[config.mk]
export PLATFORM = asap7
export DESIGN_NAME = jtkiwi_shr_arb
export DESIGN_NICKNAME = d
export VERILOG_FILES = /design/src/rtl/jtkiwi_shr_pkg.sv /design/src/rtl/jtkiwi_shr_arb.sv
export SDC_FILE = /design/constraint.sdc
export NUM_CORES = 1
export LEC_CHECK = 0
export BUFFER_PORTS_ARGS = -buffer_cell BUFx2_ASAP7_75t_R
export CAP_MARGIN = 20
export CELL_PAD_IN_SITES_DETAIL_PLACEMENT = 1
export CELL_PAD_IN_SITES_GLOBAL_PLACEMENT = 1
export CORE_AREA = 1.5 1.5 10.5 10.7
export CORNER = TC
export DETAILED_ROUTE_END_ITERATION = 6
export DIE_AREA = 0 0 12 12.2
export PLACE_DENSITY = 0.94
export SLEW_MARGIN = 20
export SYNTH_ARGS = -nofsm -noshare
export SYNTH_HDL_FRONTEND = slang
export SYNTH_SLANG_ARGS = --single-unit
[constraint.sdc]
# times in ps, capacitances in fF
create_clock -name clk -period 420 [get_ports clk]
set_input_delay 42 -clock clk [delete_from_list [all_inputs] [get_ports clk]]
set_output_delay 42 -clock clk [all_outputs]
set_load 2 [all_outputs]
[src/rtl/jtkiwi_shr_pkg.sv]
// Shared definitions for the kiwi shared-RAM arbiter: FSM state encoding
// and requester identifiers.
package jtkiwi_shr_pkg;

   typedef enum logic [1:0] {
      ST_IDLE = 2'd0,
      ST_ACC  = 2'd1,
      ST_DATA = 2'd2
   } state_t;

   localparam logic GNT_MAIN = 1'b0;
   localparam logic GNT_SUB  = 1'b1;

endpackage

[src/rtl/jtkiwi_shr_arb.sv]
// Shared 8 kB RAM arbiter between the main CPU and the sub CPU.
// One access is in flight at a time (IDLE grant -> ACC -> DATA); ties are
// resolved round-robin, and the main CPU can lock the sub CPU out.
// Each CPU is held with wait_n low until its own access has completed.
module jtkiwi_shr_arb
   import jtkiwi_shr_pkg::*;
#(
   parameter int AW = 13,
   parameter int DW = 8
)(
   input  logic          clk,
   input  logic          rst,
   input  logic          main_cs,
   input  logic          main_rnw,
   input  logic [AW-1:0] main_addr,
   input  logic [DW-1:0] main_din,
   output logic [DW-1:0] main_dout,
   output logic          main_wait_n,
   input  logic          main_lock,
   input  logic          sub_cs,
   input  logic          sub_rnw,
   input  logic [AW-1:0] sub_addr,
   input  logic [DW-1:0] sub_din,
   output logic [DW-1:0] sub_dout,
   output logic          sub_wait_n,
   output logic [AW-1:0] ram_addr,
   output logic [DW-1:0] ram_din,
   output logic          ram_we,
   input  logic [DW-1:0] ram_dout,
   output logic          busy
);

   state_t          state_r;
   state_t          state_s;
   logic            gnt_r;
   logic            gnt_rnw_r;
   logic            last_grant_r;
   logic            served_main_r;
   logic            served_sub_r;
   logic            busy_r;
   logic            ram_we_r;
   logic [AW-1:0]   ram_addr_r;
   logic [DW-1:0]   ram_din_r;
   logic [DW-1:0]   main_dout_r;
   logic [DW-1:0]   sub_dout_r;

   logic            req_main_s;
   logic            req_sub_s;
   logic            elig_sub_s;
   logic            grant_s;
   logic            winner_s;
   logic            win_rnw_s;
   logic [AW-1:0]   win_addr_s;
   logic [DW-1:0]   win_din_s;

   // Pending requests: a CPU is pending while selected and not yet acknowledged.
   always_comb begin
      req_main_s = main_cs & ~served_main_r;
      req_sub_s  = sub_cs  & ~served_sub_r;
      elig_sub_s = req_sub_s & ~main_lock;
   end

   assign main_wait_n = ~req_main_s;
   assign sub_wait_n  = ~req_sub_s;

   // Next-state and grant decision; a tie goes to whoever was not served last.
   always_comb begin
      state_s  = state_r;
      grant_s  = 1'b0;
      winner_s = GNT_MAIN;
      case (state_r)
         ST_IDLE: begin
            if (req_main_s && elig_sub_s) begin
               grant_s  = 1'b1;
               winner_s = (last_grant_r == GNT_MAIN) ? GNT_SUB : GNT_MAIN;
               state_s  = ST_ACC;
            end else if (req_main_s) begin
               grant_s  = 1'b1;
               winner_s = GNT_MAIN;
               state_s  = ST_ACC;
            end else if (elig_sub_s) begin
               grant_s  = 1'b1;
               winner_s = GNT_SUB;
               state_s  = ST_ACC;
            end else begin
               state_s  = ST_IDLE;
            end
         end
         ST_ACC:  state_s = ST_DATA;
         ST_DATA: state_s = ST_IDLE;
         default: state_s = ST_IDLE;
      endcase
   end

   // Bus fields of the CPU that wins the current grant.
   always_comb begin
      win_rnw_s  = main_rnw;
      win_addr_s = main_addr;
      win_din_s  = main_din;
      if (winner_s == GNT_SUB) begin
         win_rnw_s  = sub_rnw;
         win_addr_s = sub_addr;
         win_din_s  = sub_din;
      end else begin
         win_rnw_s  = main_rnw;
         win_addr_s = main_addr;
         win_din_s  = main_din;
      end
   end

   // FSM state, grant latch and RAM-side bus; the write strobe lasts one clk.
   always_ff @(posedge clk) begin
      if (rst) begin
         state_r    <= ST_IDLE;
         busy_r     <= 1'b0;
         gnt_r      <= GNT_MAIN;
         gnt_rnw_r  <= 1'b1;
         ram_we_r   <= 1'b0;
         ram_addr_r <= {AW{1'b0}};
         ram_din_r  <= {DW{1'b0}};
      end else begin
         state_r <= state_s;
         busy_r  <= (state_s != ST_IDLE);
         if (grant_s) begin
            gnt_r      <= winner_s;
            gnt_rnw_r  <= win_rnw_s;
            ram_addr_r <= win_addr_s;
            ram_din_r  <= win_din_s;
            ram_we_r   <= ~win_rnw_s;
         end else begin
            ram_we_r   <= 1'b0;
         end
      end
   end

   // Read data capture and round-robin history, both at the end of DATA.
   always_ff @(posedge clk) begin
      if (rst) begin
         main_dout_r  <= {DW{1'b0}};
         sub_dout_r   <= {DW{1'b0}};
         last_grant_r <= GNT_SUB;
      end else if (state_r == ST_DATA) begin
         last_grant_r <= gnt_r;
         if (gnt_rnw_r && (gnt_r == GNT_MAIN)) begin
            main_dout_r <= ram_dout;
         end
         if (gnt_rnw_r && (gnt_r == GNT_SUB)) begin
            sub_dout_r <= ram_dout;
         end
      end
   end

   // Served flags: set when the access completes, cleared once cs is released.
   always_ff @(posedge clk) begin
      if (rst) begin
         served_main_r <= 1'b0;
         served_sub_r  <= 1'b0;
      end else begin
         if (!main_cs) begin
            served_main_r <= 1'b0;
         end else if ((state_r == ST_DATA) && (gnt_r == GNT_MAIN)) begin
            served_main_r <= 1'b1;
         end
         if (!sub_cs) begin
            served_sub_r <= 1'b0;
         end else if ((state_r == ST_DATA) && (gnt_r == GNT_SUB)) begin
            served_sub_r <= 1'b1;
         end
      end
   end

   assign ram_addr  = ram_addr_r;
   assign ram_din   = ram_din_r;
   assign ram_we    = ram_we_r;
   assign main_dout = main_dout_r;
   assign sub_dout  = sub_dout_r;
   assign busy      = busy_r;

endmodule

==> impl_metrics.tcl, run 1 <==
set metrics [dict create \
    status "finished clean" \
    min_delay_path_depth 2 \
    worst_ep_arrival_time_ps 359 \
    pwr-share-comb_pct 21.9 \
    fillers 572 \
    rsz0062_at_grt "no" \
    endpoint_kind "register" \
    wl_per_cell_um 2.171 \
    finClkSkew_ps 5.155 \
    synth_comb_area_leader "simple AND/OR/NAND/NOR gates" \
    synth_area_per_cell_um2 0.1340 \
    synth-simple-area-share_pct 25.50 \
    worstReg2RegEnd "ram_addr[8]" \
    switching_power_mw 0.08136 \
    syn_inst 238 \
    clock_latency_ps 55 \
    cts_sinks 46 \
    place_area_um2 38.75 \
    yosys_warnings 1 \
    gp_congestion 0.5035 \
    crit_chain "AND2x4, OA21x2, NAND2x1, AO221x2" \
    dp_hpwl_um 642.9 \
    drt_iter0_markers 87 \
    synth_cell_types 28 \
    start_kind "register" \
    track_usage_pct 6.763 \
    nets 376 \
    synth-seq-cells 46 \
    seqPwrFrac_pct 50.1 \
    power.density_nw_per_um2 7341 \
    drt_wl_total_um 838 \
    area_growth_pct 24.91 \
    max_slew_margin_pct 33.44 \
    crit_buf_inv 0 \
    numCtsBuffers 5 \
    worstPathMaxFanout 47 \
    post_drt_via_cell_ratio 6.845 \
    maxCapViolations 0 \
    clock_path_buffers 2 \
    crit_family "simple AND/OR/NAND/NOR gates" \
    utilization_pct 49.89 \
    drcViolationCount 0 \
    cts_tree "done" \
    max_stage_delay_ps 81 \
    rr_worst_depth 4 \
    synth_top_area_share_pct 42.05 \
    min_period_over_period_pct 75.51 \
    slowest_stage "DFFHQNx1" \
    vias 2642 \
    grt_max_degree 66 \
    synth_area_leaders "DFFHQNx1, AO221x2, AND5x1, AND4x1, INVx1" \
    synth_nets 295 \
    fmax_ghz 3.153 \
    grt_pass1_wl_um 1303 \
    ys_seq_area_share_pct 42.05 \
    final_area_um2 39.85 \
    postCtsSetupRepairBufs 0 \
    holdPathEnd "last_grant_r" \
    setup_viol 0 \
    reg2reg_from "state_r[1]" \
    ios 98 \
    path_class "reg2reg" \
    worst_slack_ps 102.8 \
    period_minus_slack_ps 317.2 \
    cellInternalPower_mw 0.2111 \
    cts-root-buf "BUFx2" \
    htree_levels 2 \
    final_cell_mix "BUFx2, DFFHQNx1, INVx1" \
    final_common_cell "BUFx2" \
    synthXorXnorAreaFrac_pct 0 \
    dr.pass1.iters 4 \
    syn-cell-area_um2 31.90 \
    fp.coreArea_um2 79.87 \
    hold_path_class "in2reg" \
    cellLeakagePower_nw 33.82 \
    diodes 0 \
    crit_cells 4 \
    max_slew.worst_pin.slew_ps 213.0 \
    antenna_left 0 \
    globalRouteOverflowTotal 0 \
    irDropWorstVdd_mv 2.651 \
    p_clk_share_pct 28.1 \
    synthAdderAreaFrac_pct 0 \
    synth_compound_area_share_pct 19.33 \
    p_sw_share_pct 27.81 \
    die_w_um 12 \
    grt_pass1_vias 2646 \
    clk_pin_slew_ps 44 \
    seq_area_um2 13.41 \
    multi_input_area_um2 14.30 \
    worstPathRequired_ps 462 \
    die-area_um2 146.4 \
    drv_slew 0 \
    dpl_worst_slack_ps 110.9 \
    fin_tns_setup_ps 0 \
    portBuffers 97 \
    hold_violations 0 \
    die_h_um 12.20 \
    holdCritStartpoint "rst" \
    reg2reg_slack_ps 103 \
    initial_core_util_pct 39.94 \
    yosysTopAreaCell "DFFHQNx1" \
    final_layout_size_suffix_gt1_share_pct 48.13 \
    rows 33 \
]
Yosys cell counts:
cell and number:
NAND2x1 19, INVx1 43, OR3x1 2, AND2x4 1, DFFHQNx1 46, NOR2x2 1, OA211x2 16, INVx2 1
AO21x1 1, AO221x1 2, AOI21x1 1, BUFx6f 2, NAND2x2 2, OA21x2 1, BUFx3 11, OR4x1 2
AND4x1 22, OR2x2 2, BUFx2 12, AO32x1 1, OAI21x1 2, AND3x1 4, AND5x1 21, AND5x2 1
AO21x2 1, AO221x2 19, AOI221x1 1, BUFx4f 1
repair_timing:
action                    in CTS  in global routing
hold endpoints to repair       2                  0
gates resized for setup        0                  0
hold buffers                   2                  0
worst max-delay path by stage:
| stage | slack (ps) | endpoint | start |
|---|---|---|---|
| floorplan | 194 | ram_addr[3] | state_r[1] |
| global placement | 119 | ram_din[3] | state_r[1] |
| detailed placement | 111 | ram_addr[8] | state_r[1] |
| CTS | 105 | ram_addr[8] | state_r[1] |
| global route | 93 | ram_addr[8] | state_r[1] |
| finish | 103 | ram_addr[8] | state_r[1] |
power groups by stage:
stage / logic [mW] / clock network, mW / registers (mW)
global route: 0.0672 / 0.0860 / 0.147
detailed placement: 0.0639 / 0 / 0.153
global placement: 0.0629 / 0 / 0.152
finish: 0.0639 / 0.0822 / 0.146
floorplan: 0.0459 / 0 / 0.152
CTS: 0.0643 / 0.0826 / 0.147
routing by layer:
layer	wire (um)	vias up	part of all wire (%)	global-route usage [%]
M7	0	-	0	0
M6	0	0	0	0
M5	90	0	11	4.176
M4	68	70	8.1	2.314
M3	385	171	46	13.76
M2	293	1369	35	12.85
M1	-	1032	-	-
registers in the layout (all words and copies together), names as in the netlist:
register       flops
last_grant_r       1
main_dout          8
served_main_r      1
served_sub_r       1
ram_addr          13
ram_we             1
ram_din            8
state_r            2
gnt_rnw_r          1
gnt_r              1
busy               1
sub_dout           8
cells by family (layout without fill, tap and decap cells):
kind of cell | after synthesis | after routing
AO/OA/AOI/OAI | 45 | 45
buffers and inverters | 70 | 152
AND/OR/NAND/NOR | 77 | 77
flip-flops | 46 | 46
layout make-up:
type,count,share of cell area (%)
clock buffer,7,2.195
clock inverter,1,0.1829
inverter,44,4.903
multi-input combinational,122,35.89
sequential,46,33.66
tap,66,4.830
timing repair buffer,100,18.33
through the flow:
stage / hold WS, ps / power, mW / cells
3_3_place_gp: 64.14 / 0.2152 / 376
6_report: 4.397 / 0.2925 / 386
3_5_place_dp: 64.23 / 0.2164 / 376
5_1_grt: 2.574 / 0.3003 / 386
2_1_floorplan: 43.85 / 0.1978 / 238
4_1_cts: 4.022 / 0.2934 / 386
No activity file was read; power rests on OpenSTA's default activity.
==> run 2, diff against run 1 <==
--- a/config.mk
+++ b/config.mk
@@ -9,11 +9,11 @@
 export CAP_MARGIN = 20
 export CELL_PAD_IN_SITES_DETAIL_PLACEMENT = 1
 export CELL_PAD_IN_SITES_GLOBAL_PLACEMENT = 1
-export CORE_AREA = 1.5 1.5 10.5 10.7
+export CORE_AREA = 1.5 1.5 10.8 11
 export CORNER = TC
 export DETAILED_ROUTE_END_ITERATION = 6
-export DIE_AREA = 0 0 12 12.2
-export PLACE_DENSITY = 0.94
+export DIE_AREA = 0 0 12.3 12.5
+export PLACE_DENSITY = 0.89
 export SLEW_MARGIN = 20
 export SYNTH_ARGS = -nofsm -noshare
 export SYNTH_HDL_FRONTEND = slang
==> constraint.sdc (replaced) <==
# times in ps, capacitances in fF
create_clock -name clk -period 300 [get_ports clk]
set_input_delay 30 -clock clk [delete_from_list [all_inputs] [get_ports clk]]
set_output_delay 30 -clock clk [all_outputs]
set_load 2 [all_outputs]
==> impl_metrics.tcl, run 2 (synthesis results as in run 1) <==
set metrics [dict create \
    status "finished clean" \
    numCtsBuffers 5 \
    grt_pass1_vias 2721 \
    rr_worst_depth 3 \
    largest_reg_flops 13 \
    final_common_cell "BUFx2" \
    die-area_um2 153.8 \
    wl_m3_um 412 \
    cts_sinks 46 \
    holdPathEnd "ram_addr[9]" \
    wl_per_cell_um 2.163 \
    m2_length_um 299 \
    report.power.total_mw 0.3982 \
    cts-root-buf "BUFx2" \
    hold_violations 0 \
    drt_wl_total_um 874 \
    period_minus_slack_ps 277.6 \
    globalRouteOverflowTotal 0 \
    crit_buf_inv 0 \
    area_growth_pct 28.56 \
    initial_core_util_pct 37.41 \
    hold_ws_ps 3.526 \
    drt_iter0_markers 103 \
    vias 2732 \
    dpl_worst_slack_ps 31.63 \
    gp_congestion 0.5121 \
    final_cell_mix "BUFx2, DFFHQNx1, INVx1" \
    cts_resized 0 \
    grt_max_degree 38 \
    power.density_nw_per_um2 9709 \
    rows 34 \
    fp.coreArea_um2 85.26 \
    wl_m4_um 90 \
    crit_family "compound AO/OA/AOI/OAI gates" \
    worstPathMaxFanout 37 \
    dp_hpwl_um 654.3 \
    min_delay_path_depth 3 \
    hold_path_class "in2reg" \
    finClkSkew_ps 7.524 \
    dr.pass1.iters 4 \
    clk_pin_slew_ps 49 \
    min_period_over_period_pct 92.55 \
    max_slew_margin_pct 54.78 \
    postCtsSetupRepairBufs 0 \
    fmax_ghz 3.602 \
    ios 98 \
    post_drt_via_cell_ratio 6.762 \
    irDropWorstVdd_mv 2.458 \
    worst_slack_ps 22.36 \
    cellLeakagePower_nw 34.98 \
    portBuffers 97 \
    crit_chain "AND2x4, AOI21x1, AO221x2" \
    die_h_um 12.50 \
    path_class "reg2reg" \
    topRoutingLayerUsed "M5" \
    worst_ep_arrival_time_ps 322 \
    max_slew.worst_pin.slew_ps 144.7 \
    drv_slew 0 \
    final_layout_size_suffix_gt1_share_pct 50.60 \
    maxCapViolations 0 \
    slowest_stage "DFFHQNx1" \
    setup_viol 0 \
    nets 392 \
    utilization_pct 48.10 \
    worstPathRequired_ps 345 \
    max_stage_delay_ps 82 \
    track_usage_pct 6.829 \
    die_w_um 12.30 \
    worstReg2RegEnd "ram_addr[2]" \
    start_kind "register" \
    htree_levels 2 \
    fin_tns_setup_ps 0 \
    endpoint_kind "register" \
    clock_path_buffers 2 \
    rsz0062_at_grt "no" \
    cts_tree "done" \
    fillers 585 \
    diodes 0 \
    holdCritStartpoint "main_addr[9]" \
    grt_pass1_wl_um 1340 \
    reg2reg_from "state_r[1]" \
    antenna_left 0 \
    drcViolationCount 0 \
    reg2reg_slack_ps 22 \
    clock_latency_ps 59 \
]
## run 2: changes by cell type in the layout (fill, tap and decap cells not counted), sizes merged
cell  change
BUF      +15
INV       +1
## run 2: worst reg2reg max path, stage by stage (launching register included)
cell and delay (ps):
DFFHQNx1 82, AND2x4 51, AOI21x1 72, AO221x2 59
## run 2: layout make-up
| cell class | instances | area, um^2 | area share (%) |
|---|---|---|---|
| sequential | 46 | 13.41 | 32.71 |
| tap | 68 | 1.983 | 4.835 |
| inverter | 44 | 1.954 | 4.764 |
| multi-input combinational | 122 | 14.30 | 34.87 |
| timing repair buffer | 116 | 8.602 | 20.97 |
| clock inverter | 2 | 0.1895 | 0.4621 |
| clock buffer | 6 | 0.5686 | 1.386 |
## run 2: how the worst max path moves through the flow
stage	cells past startpoint	endpoint	slack [ps]	startpoint
4_1_cts	3	ram_din[3]	24	state_r[1]
2_1_floorplan	5	ram_addr[3]	74	state_r[1]
3_3_place_gp	3	ram_din[1]	38	state_r[1]
5_1_grt	3	ram_addr[11]	11	state_r[1]
3_5_place_dp	3	ram_addr[2]	32	state_r[1]
6_report	3	ram_addr[2]	22	state_r[1]
## run 2: through the flow
stage | std cells | area [um^2]
2_1_floorplan | 238 | 31.90
3_3_place_gp | 383 | 39.31
3_5_place_dp | 383 | 39.31
4_1_cts | 404 | 41.01
5_1_grt | 404 | 41.01
6_report | 404 | 41.01
## run 2: layer usage
metal,track usage (%),vias up
M6,0,0
M3,13.90,178
M2,12.94,1424
M4,2.944,66
M1,-,1064
M5,3.597,0
M7,0,-
## run 2: what timing repair did
| action | in CTS | in global routing |
|---|---|---|
| hold buffers | 13 | 0 |
| endpoints found under the setup margin | 0 | 0 |
| endpoints found under the hold margin | 19 | 0 |
## run 2: power breakdown
part	switching [mW]	internal [mW]	total, mW
Combinational	0.0490	0.0451	0.0941
Sequential	0.00588	0.199	0.205
Clock	0.0641	0.0349	0.0990
==> run 3, diff against run 2 <==
--- a/config.mk
+++ b/config.mk
@@ -9,12 +9,12 @@
 export CAP_MARGIN = 20
 export CELL_PAD_IN_SITES_DETAIL_PLACEMENT = 1
 export CELL_PAD_IN_SITES_GLOBAL_PLACEMENT = 1
-export CORE_AREA = 1.5 1.5 10.8 11
+export CORE_AREA = 1.5 1.5 10.5 10.7
 export CORNER = TC
 export DETAILED_ROUTE_END_ITERATION = 6
-export DIE_AREA = 0 0 12.3 12.5
-export PLACE_DENSITY = 0.89
-export SLEW_MARGIN = 20
+export DIE_AREA = 0 0 12 12.2
+export PLACE_DENSITY = 0.94
+export SLEW_MARGIN = 15
 export SYNTH_ARGS = -nofsm -noshare
 export SYNTH_HDL_FRONTEND = slang
 export SYNTH_SLANG_ARGS = --single-unit
==> constraint.sdc (replaced) <==
# times in ps, capacitances in fF
create_clock -name clk -period 320 [get_ports clk]
set_input_delay 32 -clock clk [delete_from_list [all_inputs] [get_ports clk]]
set_output_delay 32 -clock clk [all_outputs]
set_load 2 [all_outputs]
==> impl_metrics.tcl, run 3 (synthesis results as in run 1) <==
set metrics [dict create \
    status "finished clean" \
    holdCritStartpoint "sub_cs" \
    portBuffers 97 \
    use_m3_pct 14.40 \
    rr_worst_depth 3 \
    worstReg2RegEnd "ram_addr[8]" \
    postCtsSetupRepairBufs 0 \
    rows 33 \
    ios 98 \
    die_w_um 12 \
    reg2reg_from "state_r[1]" \
    cts-root-buf "BUFx2" \
    cts_hold_buf 9 \
    cellLeakagePower_nw 34.68 \
    fillers 583 \
    use_m4_pct 2.367 \
    seq_area_um2 13.41 \
    min_delay_path_depth 3 \
    fp.coreArea_um2 79.87 \
    globalRouteOverflowTotal 0 \
    drcViolationCount 0 \
    largest_reg_flops 13 \
    start_kind "register" \
    drt_iter0_markers 93 \
    gp_congestion 0.5004 \
    endpoint_kind "register" \
    track_usage_pct 6.757 \
    period_minus_slack_ps 271.0 \
    grt_use_m2_pct 12.71 \
    max_slew_margin_pct 55.73 \
    multi_input_area_um2 14.30 \
    clock_path_buffers 2 \
    die_h_um 12.20 \
    cts_tree "done" \
    irDropWorstVdd_mv 2.638 \
    final_common_cell "BUFx2" \
    maxCapViolations 0 \
    final_cell_mix "BUFx2, DFFHQNx1, INVx1" \
    diodes 0 \
    post_drt_via_cell_ratio 6.758 \
    worstPathMaxFanout 33 \
    clock_latency_ps 57 \
    max_stage_delay_ps 81 \
    finClkSkew_ps 5.938 \
    vias 2703 \
    cts_sinks 46 \
    grt_pass1_wl_um 1300 \
    clk_pin_slew_ps 47 \
    path_class "reg2reg" \
    drt_wl_total_um 843 \
    crit_chain "AND2x4, AOI21x1, AO221x2" \
    min_period_over_period_pct 84.68 \
    drv_slew 0 \
    antenna_left 0 \
    setup_viol 0 \
    dp_hpwl_um 633.1 \
    power.density_nw_per_um2 9129 \
    die-area_um2 146.4 \
    fmax_ghz 3.690 \
    worstPathRequired_ps 364 \
    top_usage_layer "M3" \
    cts_resized 0 \
    max_slew.worst_pin.slew_ps 141.7 \
    final_layout_size_suffix_gt1_share_pct 50.30 \
    fin_tns_setup_ps 0 \
    initial_core_util_pct 39.94 \
    crit_family "compound AO/OA/AOI/OAI gates" \
    rsz0062_at_grt "no" \
    slowest_stage "DFFHQNx1" \
    numCtsBuffers 5 \
    dr.pass1.iters 4 \
    worst_ep_arrival_time_ps 315 \
    grt_pass1_vias 2690 \
    nets 390 \
    holdPathEnd "served_sub_r" \
    hold_path_class "in2reg" \
    area_growth_pct 27.70 \
    crit_buf_inv 0 \
    htree_levels 2 \
    report.power.total_mw 0.3719 \
    reg2reg_slack_ps 49 \
    grt_max_degree 34 \
    hold_violations 0 \
    wl_per_cell_um 2.108 \
]
-- run 3: cell count changes in the layout (fill, tap and decap cells not counted), sizes merged --
| cell | previous run | this run |
|---|---|---|
| BUF | 122 | 120 |
-- run 3: final cells by class --
class                      instances  area share [%]
tap                               66           4.724
timing repair buffer             114           20.58
multi-input combinational        122           35.11
inverter                          44           4.796
clock inverter                     2          0.4653
clock buffer                       6           1.396
sequential                        46           32.93
-- run 3: report_power, final --
group / leakage (nW) / switching, mW / internal, mW / total, mW
logic: 23.6 / 0.0456 / 0.0417 / 0.0874
registers: 10.2 / 0.00549 / 0.187 / 0.192
clock network: 0.878 / 0.0595 / 0.0328 / 0.0923
-- run 3: tightest hold or removal path, delay by kind of cell --
kind,cells,cell delay [ps]
buf+inv,2,35
simple gates,1,17
-- run 3: stage by stage --
step | hold slack [ps] | cells | cell area [um^2] | util [%] | setup WS, ps
3_5_place_dp | 55.15 | 380 | 39.10 | 48.96 | 53.29
2_1_floorplan | 33.85 | 238 | 31.90 | - | 93.54
4_1_cts | 0.08999 | 397 | 40.52 | 50.73 | 48.13
6_report | 6.346 | 400 | 40.74 | 51.00 | 49.01
5_1_grt | 3.034 | 400 | 40.74 | 51.00 | 37.36
3_3_place_gp | 55.09 | 380 | 39.10 | 48.96 | 60.93
-- run 3: worst max-delay path by stage --
stage	to	cells after the start	from
finish	ram_addr[8]	3	state_r[1]
global route	ram_addr[8]	3	state_r[1]
CTS	ram_addr[8]	3	state_r[1]
detailed placement	ram_addr[8]	3	state_r[1]
global placement	ram_addr[8]	3	state_r[1]
floorplan	ram_addr[3]	5	state_r[1]
-- run 3: routing by layer --
metal	vias to the layer above	wire length (um)
M2	1399	290
M6	0	0
M4	69	69
M1	1060	-
M7	-	0
M5	0	72
M3	175	411
